--- config.mk ---
export PLATFORM = asap7
export DESIGN_NAME = muldiv_unit
export DESIGN_NICKNAME = d
export VERILOG_FILES = /design/src/rtl/muldiv_unit.sv
export SDC_FILE = /design/constraint.sdc
export NUM_CORES = 1
export LEC_CHECK = 0
export ABC_AREA = 0
export ABC_CLOCK_PERIOD_IN_PS = 1630
export BUFFER_PORTS_ARGS = -buffer_cell BUFx2_ASAP7_75t_R
export CELL_PAD_IN_SITES_DETAIL_PLACEMENT = 2
export CELL_PAD_IN_SITES_GLOBAL_PLACEMENT = 2
export CORE_MARGIN = 1
export CORE_UTILIZATION = 35
export CORNER = WC
export DETAILED_ROUTE_END_ITERATION = 10
export PLACE_DENSITY_LB_ADDON = 0.08
export SLEW_MARGIN = 10
export SYNTH_ARGS = -nofsm -noshare
export SYNTH_HDL_FRONTEND = slang
export SYNTH_SLANG_ARGS = --single-unit
--- constraint.sdc ---
# times in ps, capacitances in fF
create_clock -name clk -period 1630 [get_ports clk]
set_input_delay 244.5 -clock clk [delete_from_list [all_inputs] [get_ports clk]]
set_output_delay 244.5 -clock clk [all_outputs]
set_load 2 [all_outputs]
--- src/rtl/muldiv_unit.sv ---
// Iterative multiply/divide unit holding the HI/LO register pair.
// One shared 2*WIDTH accumulator serves shift-add multiply and restoring divide.
module muldiv_unit #(
    parameter int WIDTH  = 32,
    parameter int UNROLL = 1
) (
    input  logic             clk,
    input  logic             reset,
    input  logic             start,
    input  logic [2:0]       op,
    input  logic [WIDTH-1:0] rs_data,
    input  logic [WIDTH-1:0] rt_data,
    output logic             busy,
    output logic             done,
    output logic             div_by_zero,
    output logic [WIDTH-1:0] hi,
    output logic [WIDTH-1:0] lo
);
    localparam int N  = WIDTH / UNROLL;
    localparam int CW = $clog2(N + 1);

    localparam logic [2:0] OP_MTHI = 3'b100;
    localparam logic [2:0] OP_MTLO = 3'b101;

    typedef enum logic [1:0] {IDLE, RUN, FIX} state_t;

    state_t             state, state_next;
    logic [CW-1:0]      cnt;
    logic [2*WIDTH-1:0] acc, acc_next;
    logic [WIDTH-1:0]   mag;
    logic               is_div, neg_q, neg_r, dz;

    function automatic logic [WIDTH-1:0] magnitude(input logic [WIDTH-1:0] x,
                                                    input logic is_signed);
        return (is_signed && x[WIDTH-1]) ? ~x + WIDTH'(1) : x;
    endfunction

    function automatic logic [WIDTH-1:0] neg_w(input logic [WIDTH-1:0] x, input logic n);
        return n ? ~x + WIDTH'(1) : x;
    endfunction

    function automatic logic [2*WIDTH-1:0] neg_2w(input logic [2*WIDTH-1:0] x, input logic n);
        return n ? ~x + (2*WIDTH)'(1) : x;
    endfunction

    // acc = {partial product, multiplier} for multiply, {remainder, quotient} for divide
    function automatic logic [2*WIDTH-1:0] step(input logic [2*WIDTH-1:0] a,
                                                input logic [WIDTH-1:0]   m,
                                                input logic               div);
        logic [WIDTH:0] t;
        if (div) begin
            t = {a[2*WIDTH-1:WIDTH], a[WIDTH-1]};
            if (t >= {1'b0, m})
                return {WIDTH'(t - {1'b0, m}), a[WIDTH-2:0], 1'b1};
            return {t[WIDTH-1:0], a[WIDTH-2:0], 1'b0};
        end
        t = {1'b0, a[2*WIDTH-1:WIDTH]} + (a[0] ? {1'b0, m} : '0);
        return {t, a[WIDTH-1:1]};
    endfunction

    always_comb begin
        acc_next = acc;
        for (int i = 0; i < UNROLL; i++) begin
            acc_next = step(acc_next, mag, is_div);
        end
    end

    always_ff @(posedge clk or negedge reset) begin
        if (!reset) state <= IDLE;
        else        state <= state_next;
    end

    always_comb begin
        state_next = state;
        case (state)
            IDLE:    if (start && !op[2]) state_next = RUN;
            RUN:     if (cnt == CW'(1)) state_next = FIX;
            FIX:     state_next = IDLE;
            default: state_next = IDLE;
        endcase
    end

    always_ff @(posedge clk or negedge reset) begin
        if (!reset) begin
            cnt         <= '0;
            acc         <= '0;
            mag         <= '0;
            is_div      <= 1'b0;
            neg_q       <= 1'b0;
            neg_r       <= 1'b0;
            dz          <= 1'b0;
            hi          <= '0;
            lo          <= '0;
            busy        <= 1'b0;
            done        <= 1'b0;
            div_by_zero <= 1'b0;
        end else begin
            done        <= 1'b0;
            div_by_zero <= 1'b0;
            case (state)
                IDLE: begin
                    if (start && !op[2]) begin
                        // op[0]=0 marks the signed variants (MULT, DIV)
                        is_div <= op[1];
                        mag    <= magnitude(rt_data, !op[0]);
                        acc    <= {{WIDTH{1'b0}}, magnitude(rs_data, !op[0])};
                        neg_q  <= !op[0] && (rs_data[WIDTH-1] ^ rt_data[WIDTH-1]);
                        neg_r  <= !op[0] && rs_data[WIDTH-1];
                        dz     <= op[1] && (rt_data == '0);
                        cnt    <= CW'(N);
                        busy   <= 1'b1;
                    end else if (start && op == OP_MTHI) begin
                        hi <= rs_data;
                    end else if (start && op == OP_MTLO) begin
                        lo <= rs_data;
                    end
                end
                RUN: begin
                    acc <= acc_next;
                    cnt <= cnt - CW'(1);
                end
                FIX: begin
                    if (is_div) begin
                        hi <= neg_w(acc[2*WIDTH-1:WIDTH], neg_r);
                        lo <= dz ? '1 : neg_w(acc[WIDTH-1:0], neg_q);
                    end else begin
                        {hi, lo} <= neg_2w(acc, neg_q);
                    end
                    busy        <= 1'b0;
                    done        <= 1'b1;
                    div_by_zero <= dz;
                end
                default: ;
            endcase
        end
    end
endmodule

== Word level (Yosys, flattened, before mapping) ==
Index checks and enable logic that the tools add are counted.

* Add/subtract/negate cells: 8
* Order comparisons: 1
* Equality and inequality tests: 11
* Multiplexer cells: 34
* Bitwise logic cells: 6
* Reduce and logical (&&, ||, !) cells: 19

{| class="wikitable"
|+ Operators with widths
! cell !! number
|-
| 32-bit 2-to-1 mux || 13
|-
| 64-bit 2-to-1 mux || 6
|-
| 32-bit by 1-bit adder with 32-bit output (second input constant) || 4
|-
| 32-bit inverter || 4
|-
| 32-bit one-hot mux with 2 select lines || 2
|-
| 64-bit one-hot mux with 2 select lines || 1
|-
| 64-bit by 1-bit adder with 64-bit output (second input constant) || 1
|-
| 64-bit inverter || 1
|-
| 32-bit by 32-bit adder with 33-bit output || 1
|-
| 33-bit by 32-bit greater-or-equal comparator with 1-bit output || 1
|-
| 32-bit zero test || 1
|-
| 32-bit subtractor || 1
|-
| 2-bit inequality test (second input constant) || 6
|-
| 6-bit one-hot mux with 2 select lines || 1
|-
| 2-bit AND reduction || 4
|-
| 1-bit logical AND || 7
|-
| 3-bit equality test (second input constant) || 2
|-
| 6-bit by 1-bit equality test with 1-bit output (second input constant) || 1
|-
| 1-bit 2-to-1 mux || 6
|-
| 6-bit 2-to-1 mux || 1
|-
| 6-bit by 1-bit subtractor with 6-bit output (second input constant) || 1
|-
| 2-bit 2-to-1 mux || 2
|-
| 2-bit one-hot mux with 2 select lines || 1
|-
| 4-bit AND reduction || 1
|-
| other kinds (8) || 10
|}

* Register bits: 175

== Longest topological paths before layout ==
Gate-level depths: netlist of run 1.

* Depth after elaboration: 7
* Depth in mapped cells: 19
* Gate-level depth less buffers: 13

== Worst setup path before layout of run 1 ==
OpenSTA, ideal clock, no wires.

* Path kind: register -> register
* From: reg acc[0]
* To: reg acc[61]
* Data arrival time: 971.4 ps
* Data required time: 1616.2 ps
* Path slack: 644.8 ps
* Stages on the path, launching flop included: 19
* Period minus slack after synthesis: 985.2 ps
* Cells stage by stage: DFFASRHQNx1 BUFx2 BUFx2 BUFx2 BUFx2 BUFx2 BUFx2 OR3x1 FAx1 INVx1 AO21x1 AOI211x1 OA211x2 OA31x2 AO211x2 AND3x1 AOI21x1 XNOR2x2 AO222x2

* Cells in the longest elaborated chain, start to end: 4

{| class="wikitable"
|+ Ends and longest elaborated chain
! element !! RTL line !! source
|-
| start: declaration || 29 || <nowiki>logic [2*WIDTH-1:0] acc, acc_next;</nowiki>
|-
| start signal: assignment || 106 || <nowiki>acc <= {{WIDTH{1'b0}}, magnitude(rs_data, !op[0])};</nowiki>
|-
| start signal: assignment || 119 || <nowiki>acc <= acc_next;</nowiki>
|-
| 32-bit 2-to-1 mux || 57 || <nowiki>t = {1'b0, a[2*WIDTH-1:WIDTH]} + (a[0] ? {1'b0, m} : '0);</nowiki>
|-
| 32-bit by 32-bit adder with 33-bit output || 57 ||
|-
| 64-bit 2-to-1 mux || 57 ||
|-
| 64-bit one-hot mux with 2 select lines || 100 || <nowiki>case (state)</nowiki>
|}

No other way between the ends.
A chain may end at the register's enable or synchronous reset.

== Final worst setup path of run 1 ==
* From: reg acc[0]
* To: reg acc[62]

The elaborated chain is that of the path after synthesis.

==> qor.log, run 1 <==
qor: global_routing.grt_start_max_net_pins 73
qor: floorplan.start_util 35.3%
qor: cts.cts_htree_levels 4
qor: place.gp_congestion 0.585
qor: place.placed_instance_count 2,692
qor: power.max-vdd-ir-drop 1410 uV
qor: routing.num_vias 22,000
qor: global_routing.grt_pass1_vias 20,600
qor: floorplan.ioPinCount 137
qor: cts.postCtsResizedCells 0
qor: worst_setup_path.timing.critical_path.slowest_stage_cell DFFASRHQNx1_ASAP7_75t_R
qor: cts.cts_buffers 17
qor: worst_setup_path.path_max_fanout 42
qor: sta.hold_violations 0
qor: layout.nets 2,522
qor: place.io_buffer_count 136
qor: floorplan.chipHeight 30.3 um
qor: cts.clk_root_buffer_cell BUFx8_ASAP7_75t_R
qor: routing.final_antenna_net_count 0
qor: worst_setup_path.end_kind flip-flop
qor: routing.dr_wl_m3 4380 um
qor: sta.setup_violations 0
qor: sta.max_freq 1040 MHz
qor: logic_synthesis.synth.avg_cell_area 0.123 um2
qor: sta.finalMaxSlewViolations 0
qor: sta.max_clock_skew 12.1 ps
qor: global_routing.grt_pass1_wl 12,500 um
qor: power.power_leakage 2.95 uW
qor: logic_synthesis.post_synthesis_cell_area 279 um2
qor: cts.ctsLongestPathBuffers 2
qor: routing.detail_route.vias_per_cell 8.07
qor: logic_synthesis.ys_top_cells_by_count AO21x1_ASAP7_75t_R, XNOR2x2_ASAP7_75t_R, BUFx2_ASAP7_75t_R, INVx1_ASAP7_75t_R, DFFASRHQNx1_ASAP7_75t_R
qor: logic_synthesis.synth_seq_cells 175
qor: cts.cts_hold_repair.buffers 0
qor: logic_synthesis.post-synth-top-count-cell AO21x1_ASAP7_75t_R
qor: sta.final_min_period_over_clock_period 59.2%
qor: routing.sum_of_m4_wire_segment_lengths_after_detailed_routing 395 um
qor: layout.num_antenna_cells 0
qor: floorplan.core_area 792 um2
qor: sta.setup_tns_after_final_layout 0 ps
qor: routing.detail_route.wl_per_cell 3.12 um
qor: logic_synthesis.netlist-cell-type-count 41
qor: layout.fin_util 38.2%
qor: floorplan.floorplan.rows 104
qor: worst_setup_path.critical_path.max_stage_delay 158 ps
qor: worst_setup_path.worst_ep_required_time 1737 ps
qor: worst_setup_path.cp_cell_sequence BUFx3, BUFx3, NOR2x1, AND2x2, AO32x1, NAND2x1, OA31x2, OA211x2, NAND2x1, OR4x1, OA211x2, OR4x1
qor: worst_setup_path.cp_num_buf_inv 2
qor: cts.worst_skew_pair.late_latency 124 ps
qor: floorplan.design.die.area 915 um2
qor: outcome.run_status complete, no violations
qor: logic_synthesis.synth.top_cell.area_share 23.7%
qor: logic_synthesis.syn_inst 2,269
qor: min_path.hp-class flip-flop to flip-flop
qor: cts.cts_tree built
qor: logic_synthesis.netlist_top_cells_area DFFASRHQNx1_ASAP7_75t_R, XNOR2x2_ASAP7_75t_R, AO21x1_ASAP7_75t_R
qor: routing.routed_wl 8510 um
qor: global_routing.grtUsageTotal 11.0%
qor: job.max_cap_violations 0
qor: sta.grt_setup_unrepaired false
qor: place.place.detailed.hpwl 6530 um
qor: sta.final.setup.worst_slack 666 ps
qor: routing.routedLengthm2 3600 um
qor: global_routing.grt_overflow_total 0
qor: logic_synthesis.ys.flop_type DFFASRHQNx1_ASAP7_75t_R
qor: sta.fin_crit 964 ps
qor: place.pre_cts_slack 621 ps
qor: layout.flow.area_growth_from_synthesis 8.32%
qor: power.power_per_cell_area 4730 nW/um2
qor: routing.drc_errors 0
qor: floorplan.fp.dieW 30.3 um
qor: routing.drt-pass1-iter-count 4
qor: worst_setup_path.critical_path_class flip-flop to flip-flop
qor: worst_setup_path.path_delay_family simple AND/OR/NAND/NOR gates
qor: logic_synthesis.yosys.area.top_type DFFASRHQNx1_ASAP7_75t_R
qor: cts.clk_transition_reported_paths 22 ps
qor: routing.drt-initial-drc-count 416
qor: sta.max_slew.worst_pin.slew 262 ps
qor: layout.instances_no_fill 2,724
qor: cts.post-cts-setup-buffers 0
qor: logic_synthesis.ys_seq_area_share 23.7%
qor: power.total_power 1430 uW
qor: worst_setup_path.critical_path.startpoint_type flip-flop
qor: worst_setup_path.worstPathArrival 1071 ps
qor: logic_synthesis.ys_warn_count 1
qor: cts.clock_sinks 175
qor: sta.slew-limit-headroom 18.3%
qor: layout.final_layout_size_suffix_gt1_share 39.1%
qor: logic_synthesis.async_flop_share 100%
cells by family after synthesis:
group | after synthesis | share of synthesized area (%)
AOI/OAI and AO/OA | 721 | 29.1
and+or+nand+nor | 717 | 23.2
buffers and inverters | 364 | 7.63
xor gates and xnor gates | 251 | 14.4
DFF | 175 | 23.7
adders and majority gates | 40 | 1.93
other | 1 | 0.0157
metal layers:
| layer | vias to the layer above | track usage [%] | share of wire (%) |
|---|---|---|---|
| M1 | 8069 | - | - |
| M6 | 0 | 0 | 0 |
| M5 | 0 | 1.67 | 1.5 |
| M7 | - | 0 | 0 |
| M3 | 745 | 23.9 | 52 |
| M4 | 98 | 1.85 | 4.6 |
| M2 | 13100 | 25.5 | 42 |
metrics by stage:
| stage | instance area (um2) | hold WS [ps] |
|---|---|---|
| 6_report | 303 | 103 |
| 5_1_grt | 303 | 106 |
| 4_1_cts | 303 | 102 |
| 3_5_place_dp | 294 | 102 |
| 3_3_place_gp | 294 | 98.7 |
| 2_1_floorplan | 287 | 89.3 |
power breakdown:
group	switching, uW	internal [uW]	total [uW]
combinational	475	560	1040
clock	51.8	62.4	114
sequential	97.1	182	279
total	624	804	1430
worst paths after layout:
kind	start	to	slack, ps	cells after the start
worst max-delay path	acc[0]	acc[62]	666	12
worst min-delay path	cnt[0]	cnt[0]	103	1
worst max register to register	acc[0]	acc[62]	666	12
worst min register to register	cnt[0]	cnt[0]	103	1
max in group asynchronous	reset	mag[22]	1274	2
min in group asynchronous	reset	lo[3]	132	1
flip-flops by register name (all words and copies together), names as in the netlist:
signal and cells:
acc 64, busy 1, cnt 6, div_by_zero 1, done 1, dz 1
hi 32, is_div 1, lo 32, mag 32, neg_q 1, neg_r 1
state 2
final cells by class:
type,count,area [um2]
clock buffers,18,5.51
fillers,4912,489
tie cells,175,7.65
inverters,179,7.89
flip-flops and latches,175,66.3
repair buffers,173,13.1
well taps,261,7.61
clock inverters,14,2.87
multi-input cells,1729,192
cells in the final DEF (no fill, tap or decap), types with 4 or more instances in the layout:
master / count
AO21x1_ASAP7_75t_R: 251
XNOR2x2_ASAP7_75t_R: 192
INVx1_ASAP7_75t_R: 176
DFFASRHQNx1_ASAP7_75t_R: 175
TIEHIx1_ASAP7_75t_R: 175
AND2x2_ASAP7_75t_R: 168
NAND2x1_ASAP7_75t_R: 162
BUFx2_ASAP7_75t_R: 159
OA21x2_ASAP7_75t_R: 117
NOR2x1_ASAP7_75t_R: 100
OA211x2_ASAP7_75t_R: 97
AND3x1_ASAP7_75t_R: 90
AOI21x1_ASAP7_75t_R: 68
XOR2x2_ASAP7_75t_R: 59
OR3x1_ASAP7_75t_R: 54
OR2x2_ASAP7_75t_R: 45
AND4x1_ASAP7_75t_R: 45
MAJx2_ASAP7_75t_R: 38
AO32x1_ASAP7_75t_R: 35
AOI22x1_ASAP7_75t_R: 33
OAI21x1_ASAP7_75t_R: 31
OR4x1_ASAP7_75t_R: 28
BUFx16f_ASAP7_75t_R: 16
AO221x1_ASAP7_75t_R: 15
AOI211x1_ASAP7_75t_R: 14
AO22x1_ASAP7_75t_R: 11
AO211x2_ASAP7_75t_R: 11
AND5x1_ASAP7_75t_R: 10
BUFx3_ASAP7_75t_R: 9
OA31x2_ASAP7_75t_R: 7
OAI22x1_ASAP7_75t_R: 7
OR5x1_ASAP7_75t_R: 7
AO222x2_ASAP7_75t_R: 7
OA22x2_ASAP7_75t_R: 5
AO31x2_ASAP7_75t_R: 5
NAND3x1_ASAP7_75t_R: 4
AOI221x1_ASAP7_75t_R: 4
NOR3x1_ASAP7_75t_R: 4
(Power assumes the default switching activity.)
==> run 2: changes to the inputs <==
- ABC_CLOCK_PERIOD_IN_PS: 1630 -> 940
- clock period: 1630 -> 940 ps (I/O delays scaled with it)
==> run 2 against run 1 <==
Effect of this change:
- via count grew 1.5%
- core utilization increased by 0.43 points
- non-clock buffer count is 58 higher
- worst setup slack worse by 550 ps
- clock power grew 75%
- design area grew 1.1%
- critical path type unchanged
- sequential share of layout area decreased by 0.24 points
- first-iteration DRC count is 7.9% lower
- power up 75%
- clock skew is 1.4 ps lower
- highest routed layer unchanged
==> qor.log, run 2 (synthesized netlist as in run 1, its figures left out) <==
qor: layout.num_antenna_cells 0
qor: worst_setup_path.critical_path.startpoint_type flip-flop
qor: place.io_buffer_count 136
qor: routing.drt-initial-drc-count 383
qor: worst_setup_path.reg2reg_depth 11
qor: sta.grt_setup_unrepaired false
qor: job.max_cap_violations 0
qor: sta.final_min_period_over_clock_period 87.9%
qor: cts.ctsLongestPathBuffers 2
qor: global_routing.grt_start_max_net_pins 73
qor: worst_setup_path.setup.worst_path.start acc[0]
qor: global_routing.grt_overflow_total 0
qor: layout.instances_no_fill 2,782
qor: sta.max_clock_skew 10.8 ps
qor: cts.post-cts-setup-buffers 0
qor: routing.routed_wl 8640 um
qor: floorplan.fp.dieW 30.3 um
qor: worst_setup_path.worstReg2RegStart acc[0]
qor: floorplan.ioPinCount 137
qor: layout.multiInputGateArea 192 um2
qor: routing.dr_wl_m3 4450 um
qor: routing.drc_errors 0
qor: worst_setup_path.critical_path_class flip-flop to flip-flop
qor: routing.detail_route.wl_per_cell 3.10 um
qor: floorplan.design.die.area 915 um2
qor: floorplan.chipHeight 30.3 um
qor: floorplan.floorplan.rows 104
qor: place.placed_instance_count 2,750
qor: layout.final_layout_size_suffix_gt1_share 40.5%
qor: worst_setup_path.end_kind flip-flop
qor: global_routing.grt_pass1_wl 12,700 um
qor: sta.fin_crit 827 ps
qor: routing.final_antenna_net_count 0
qor: cts.cts_hold_repair.buffers 0
qor: cts.postCtsResizedCells 0
qor: routing.sum_of_m4_wire_segment_lengths_after_detailed_routing 412 um
qor: power.max-vdd-ir-drop 2210 uV
qor: worst_setup_path.worstPathArrival 912 ps
qor: cts.worst_skew_pair.late_latency 122 ps
qor: cts.cts_htree_levels 4
qor: cts.cts_tree built
qor: cts.clock_sinks 175
qor: sta.slew-limit-headroom 18.4%
qor: global_routing.grt_pass1_vias 21,100
qor: cts.cts_buffers 17
qor: layout.flow.area_growth_from_synthesis 9.53%
qor: global_routing.grtUsageTotal 11.2%
qor: sta.hold_slack 43.2 ps
qor: floorplan.start_util 35.3%
qor: min_path.hp-class input pin to async pin
qor: power.power_leakage 3.03 uW
qor: routing.routedLengthm2 3640 um
qor: routing.detail_route.vias_per_cell 8.02
qor: floorplan.core_area 792 um2
qor: layout.most-common-layout-cells AO21x1_ASAP7_75t_R, BUFx2_ASAP7_75t_R, XNOR2x2_ASAP7_75t_R
qor: routing.drt-pass1-iter-count 4
qor: worst_setup_path.worst_ep_required_time 1025 ps
qor: sta.max_slew.worst_pin.slew 261 ps
qor: sta.max_freq 1210 MHz
qor: place.place.detailed.hpwl 6720 um
qor: routing.num_vias 22,300
qor: sta.hold_violations 0
qor: power.total_power 2510 uW
qor: sta.finalMaxSlewViolations 0
qor: power.power_per_cell_area 8190 nW/um2
qor: layout.regArea 66.3 um2
qor: layout.layout.cells.most_common AO21x1_ASAP7_75t_R
qor: cts.clk_transition_reported_paths 21 ps
qor: layout.max_flop_register acc
qor: sta.setup_violations 0
qor: place.gp_congestion 0.586
qor: worst_setup_path.path_max_fanout 29
qor: cts.clk_root_buffer_cell BUFx8_ASAP7_75t_R
qor: layout.nFillCells 4,966
qor: layout.largest_register_ff_count 64
qor: sta.setup_tns_after_final_layout 0 ps
qor: layout.nets 2,580
qor: outcome.run_status complete, no violations
[run 2: cell types whose count changed in the layout (fill, tap and decap cells not counted), sizes merged]
cell | before | now
CKINVDC | 6 | 0
BUF | 191 | 255
[run 2: cell type report]
| cell class | instances | share of cell area (%) |
|---|---|---|
| multi-input cells | 1729 | 62.6 |
| flip-flops and latches | 175 | 21.7 |
| repair buffers | 231 | 5.72 |
| inverters | 179 | 2.58 |
| tie cells | 175 | 2.50 |
| well taps | 261 | 2.49 |
| clock buffers | 24 | 2.13 |
| clock inverters | 8 | 0.267 |
[run 2: where the power goes]
group,internal (uW),switching [uW]
logic,987,898
registers,315,104
clock network,119,80.8
total,1420,1080
[run 2: per-stage QoR]
step | util [%] | setup WS, ps | cell area [um2]
final | 38.7 | 113 | 306
after global routing | 38.7 | 94.2 | 306
after CTS | 38.7 | 119 | 306
after detailed placement | 37.7 | 58.5 | 299
after global placement | 37.7 | 63.9 | 299
after floorplan | - | 8.14 | 287
[run 2: metal layers]
| metal | global-route usage [%] | vias to the layer above | share of wire [%] |
|---|---|---|---|
| M7 | 0 | - | 0 |
| M6 | 0 | 0 | 0 |
| M5 | 1.86 | 0 | 1.6 |
| M4 | 1.66 | 112 | 4.8 |
| M3 | 24.3 | 858 | 51 |
| M2 | 26.3 | 13100 | 42 |
| M1 | - | 8185 | - |
[run 2: worst max-delay path, cell delays in order (launching register included)]
cell and delay (ps):
DFFASRHQNx1_ASAP7_75t_R 154, BUFx2_ASAP7_75t_R 139, NOR3x1_ASAP7_75t_R 71, OR4x1_ASAP7_75t_R 77, OA31x2_ASAP7_75t_R 40, OA31x2_ASAP7_75t_R 46
OR2x2_ASAP7_75t_R 44, OR3x1_ASAP7_75t_R 54, NAND2x1_ASAP7_75t_R 37, AO21x1_ASAP7_75t_R 38, XOR2x2_ASAP7_75t_R 35, AO221x1_ASAP7_75t_R 39
[run 2: worst paths after layout]
| check | to | slack (ps) |
|---|---|---|
| max in group asynchronous | mag[24] | 700 |
| min in group clk | mag[25] | 56 |
| worst min register to register | cnt[0] | 103 |
| worst max-delay path | acc[58] | 113 |
| worst max register to register | acc[58] | 113 |
| worst min-delay path | lo[2] | 43 |
==> run 3: changes to the inputs <==
--- a/config.mk
+++ b/config.mk
@@ -9,6 +9,6 @@
 export ABC_CLOCK_PERIOD_IN_PS = 940
 export BUFFER_PORTS_ARGS = -buffer_cell BUFx2_ASAP7_75t_R
-export CELL_PAD_IN_SITES_DETAIL_PLACEMENT = 2
-export CELL_PAD_IN_SITES_GLOBAL_PLACEMENT = 2
+export CELL_PAD_IN_SITES_DETAIL_PLACEMENT = 0
+export CELL_PAD_IN_SITES_GLOBAL_PLACEMENT = 1
 export CORE_MARGIN = 1
 export CORE_UTILIZATION = 35
==> constraint.sdc (replaced) <==
# times in ps, capacitances in fF
create_clock -name clk -period 940 [get_ports clk]
set_input_delay 141 -clock clk [delete_from_list [all_inputs] [get_ports clk]]
set_output_delay 141 -clock clk [all_outputs]
set_load 10 [all_outputs]
==> run 3 against run 2 <==
Effect of this change:
- via count decreased by 1.4%
- design area is 0.40% higher
- non-clock buffer count did not move
- sequential power down 1%
- largest cell class unchanged
- worst setup slack better by 9.9 ps
- sequential cell count stayed put
- critical path depth unchanged
- maximum frequency is 1.2% higher
==> qor.log, run 3 (synthesized netlist as in run 1, its figures left out) <==
qor: global_routing.grt_overflow_total 0
qor: routing.drt-initial-drc-count 443
qor: layout.instances_no_fill 2,782
qor: cts.post-cts-setup-buffers 0
qor: sta.setup_tns_after_final_layout 0 ps
qor: power.max-vdd-ir-drop 2020 uV
qor: layout.design_area 307 um2
qor: sta.setup_violations 0
qor: layout.flow.area_growth_from_synthesis 9.96%
qor: place.place.detailed.hpwl 6210 um
qor: global_routing.grtUsageTotal 10.5%
qor: cts.clock_sinks 175
qor: floorplan.start_util 35.3%
qor: worst_setup_path.setup.worst_path.start mag[25]
qor: cts.cts_htree_levels 4
qor: floorplan.floorplan.rows 104
qor: layout.final_layout_size_suffix_gt1_share 40.5%
qor: sta.finalMaxSlewViolations 0
qor: worst_setup_path.path_max_fanout 29
qor: worst_setup_path.critical_path.startpoint_type flip-flop
qor: sta.hold_violations 0
qor: worst_setup_path.critical_path_class flip-flop to flip-flop
qor: routing.dr_wl_m3 3970 um
qor: place.placed_cell_area 298 um2
qor: routing.drt-pass1-iter-count 4
qor: worst_setup_path.worst_ep_required_time 1045 ps
qor: power.power_leakage 3.02 uW
qor: floorplan.ioPinCount 137
qor: place.gp_congestion 0.597
qor: cts.cts_tree built
qor: floorplan.chipHeight 30.3 um
qor: power.power_per_cell_area 8390 nW/um2
qor: place.pre_cts_slack 59.9 ps
qor: place.io_buffer_count 136
qor: routing.final_antenna_net_count 0
qor: min_path.hp-class input pin to async pin
qor: cts.cts_hold_repair.buffers 0
qor: sta.final_min_period_over_clock_period 86.9%
qor: routing.detail_route.vias_per_cell 7.90
qor: layout.most-common-layout-cells AO21x1_ASAP7_75t_R, BUFx2_ASAP7_75t_R, XNOR2x2_ASAP7_75t_R
qor: routing.detail_route.wl_per_cell 2.91 um
qor: layout.max_flop_register acc
qor: routing.drc_errors 0
qor: sta.grt_setup_unrepaired false
qor: global_routing.grt_pass1_wl 11,800 um
qor: routing.num_vias 22,000
qor: global_routing.grt_start_max_net_pins 73
qor: floorplan.core_area 792 um2
qor: cts.cts_buffers 17
qor: cts.clk_transition_reported_paths 25 ps
qor: job.max_cap_violations 0
qor: worst_setup_path.worstPathArrival 921 ps
qor: layout.layout.cells.most_common AO21x1_ASAP7_75t_R
qor: global_routing.grt_pass1_vias 19,500
qor: layout.nets 2,580
qor: sta.slew-limit-headroom 25.2%
qor: floorplan.fp.dieW 30.3 um
qor: layout.largest_register_ff_count 64
qor: routing.routed_wl 8110 um
qor: sta.fin_crit 817 ps
qor: layout.nFillCells 4,204
qor: cts.clk_root_buffer_cell BUFx8_ASAP7_75t_R
qor: sta.max_freq 1220 MHz
qor: cts.postCtsResizedCells 0
qor: sta.hold_slack 35.0 ps
qor: cts.worst_skew_pair.late_latency 123 ps
qor: place.placed_instance_count 2,748
qor: outcome.run_status complete, no violations
qor: layout.num_antenna_cells 0
qor: sta.max_slew.worst_pin.slew 239 ps
qor: routing.routedLengthm2 3460 um
qor: worst_setup_path.reg2reg_depth 11
qor: cts.ctsLongestPathBuffers 2
qor: floorplan.design.die.area 915 um2
qor: routing.sum_of_m4_wire_segment_lengths_after_detailed_routing 527 um
qor: sta.final.setup.worst_slack 123 ps
qor: worst_setup_path.end_kind flip-flop
qor: sta.max_clock_skew 11.5 ps
qor: worst_setup_path.worstReg2RegStart mag[25]
[run 3: cell types whose count changed in the layout (fill, tap and decap cells not counted), sizes merged]
cell	delta
CKINVDC	+7
INV	-1
BUF	-6
[run 3: metal layers]
layer	track usage (%)	vias up	part of all wire, %
M3	21.2	1055	49
M2	25.8	12700	43
M6	0	0	0
M5	1.95	0	1.9
M4	1.90	96	6.5
M7	0	-	0
M1	-	8185	-
[run 3: power by group]
part	switching (uW)	total, uW	internal (uW)
clock	90.7	197	106
sequential	101	416	315
combinational	978	1970	986
[run 3: area by class of cell]
type | instances | area (um2) | share of cell area (%)
clock buffer | 18 | 5.38 | 1.75
clock inverter | 14 | 3.11 | 1.01
inverter | 179 | 7.89 | 2.57
multi-input combinational | 1729 | 192 | 62.4
sequential | 175 | 66.3 | 21.6
tap | 261 | 7.61 | 2.48
tie | 175 | 7.65 | 2.49
timing repair buffer | 231 | 17.6 | 5.72
[run 3: critical path, cell delays in order, from the launching register on]
cell and delay (ps):
DFFASRHQNx1_ASAP7_75t_R 131, INVx1_ASAP7_75t_R 51, NAND2x1_ASAP7_75t_R 48, AND3x1_ASAP7_75t_R 63
AND3x1_ASAP7_75t_R 55, AND3x1_ASAP7_75t_R 61, AO221x1_ASAP7_75t_R 53, AO31x2_ASAP7_75t_R 118
BUFx2_ASAP7_75t_R 90, AND3x1_ASAP7_75t_R 49, OAI21x1_ASAP7_75t_R 14, AO32x1_ASAP7_75t_R 49
[run 3: final timing paths]
kind                                 to  slack, ps
worst min-delay path              lo[5]         35
min in group clk                mag[25]         55
worst max register to register  acc[41]        123
worst min register to register   cnt[0]         98
max in group asynchronous       acc[57]        695
worst max-delay path            acc[41]        123
[run 3: through the flow]
| stage | total power, uW | utilization (%) |
|---|---|---|
| 6_report | 2580 | 38.8 |
| 5_1_grt | 2680 | 38.8 |
| 4_1_cts | 2580 | 38.8 |
| 3_5_place_dp | 2380 | 37.7 |
| 3_3_place_gp | 2380 | 37.7 |
| 2_1_floorplan | 2130 | - |
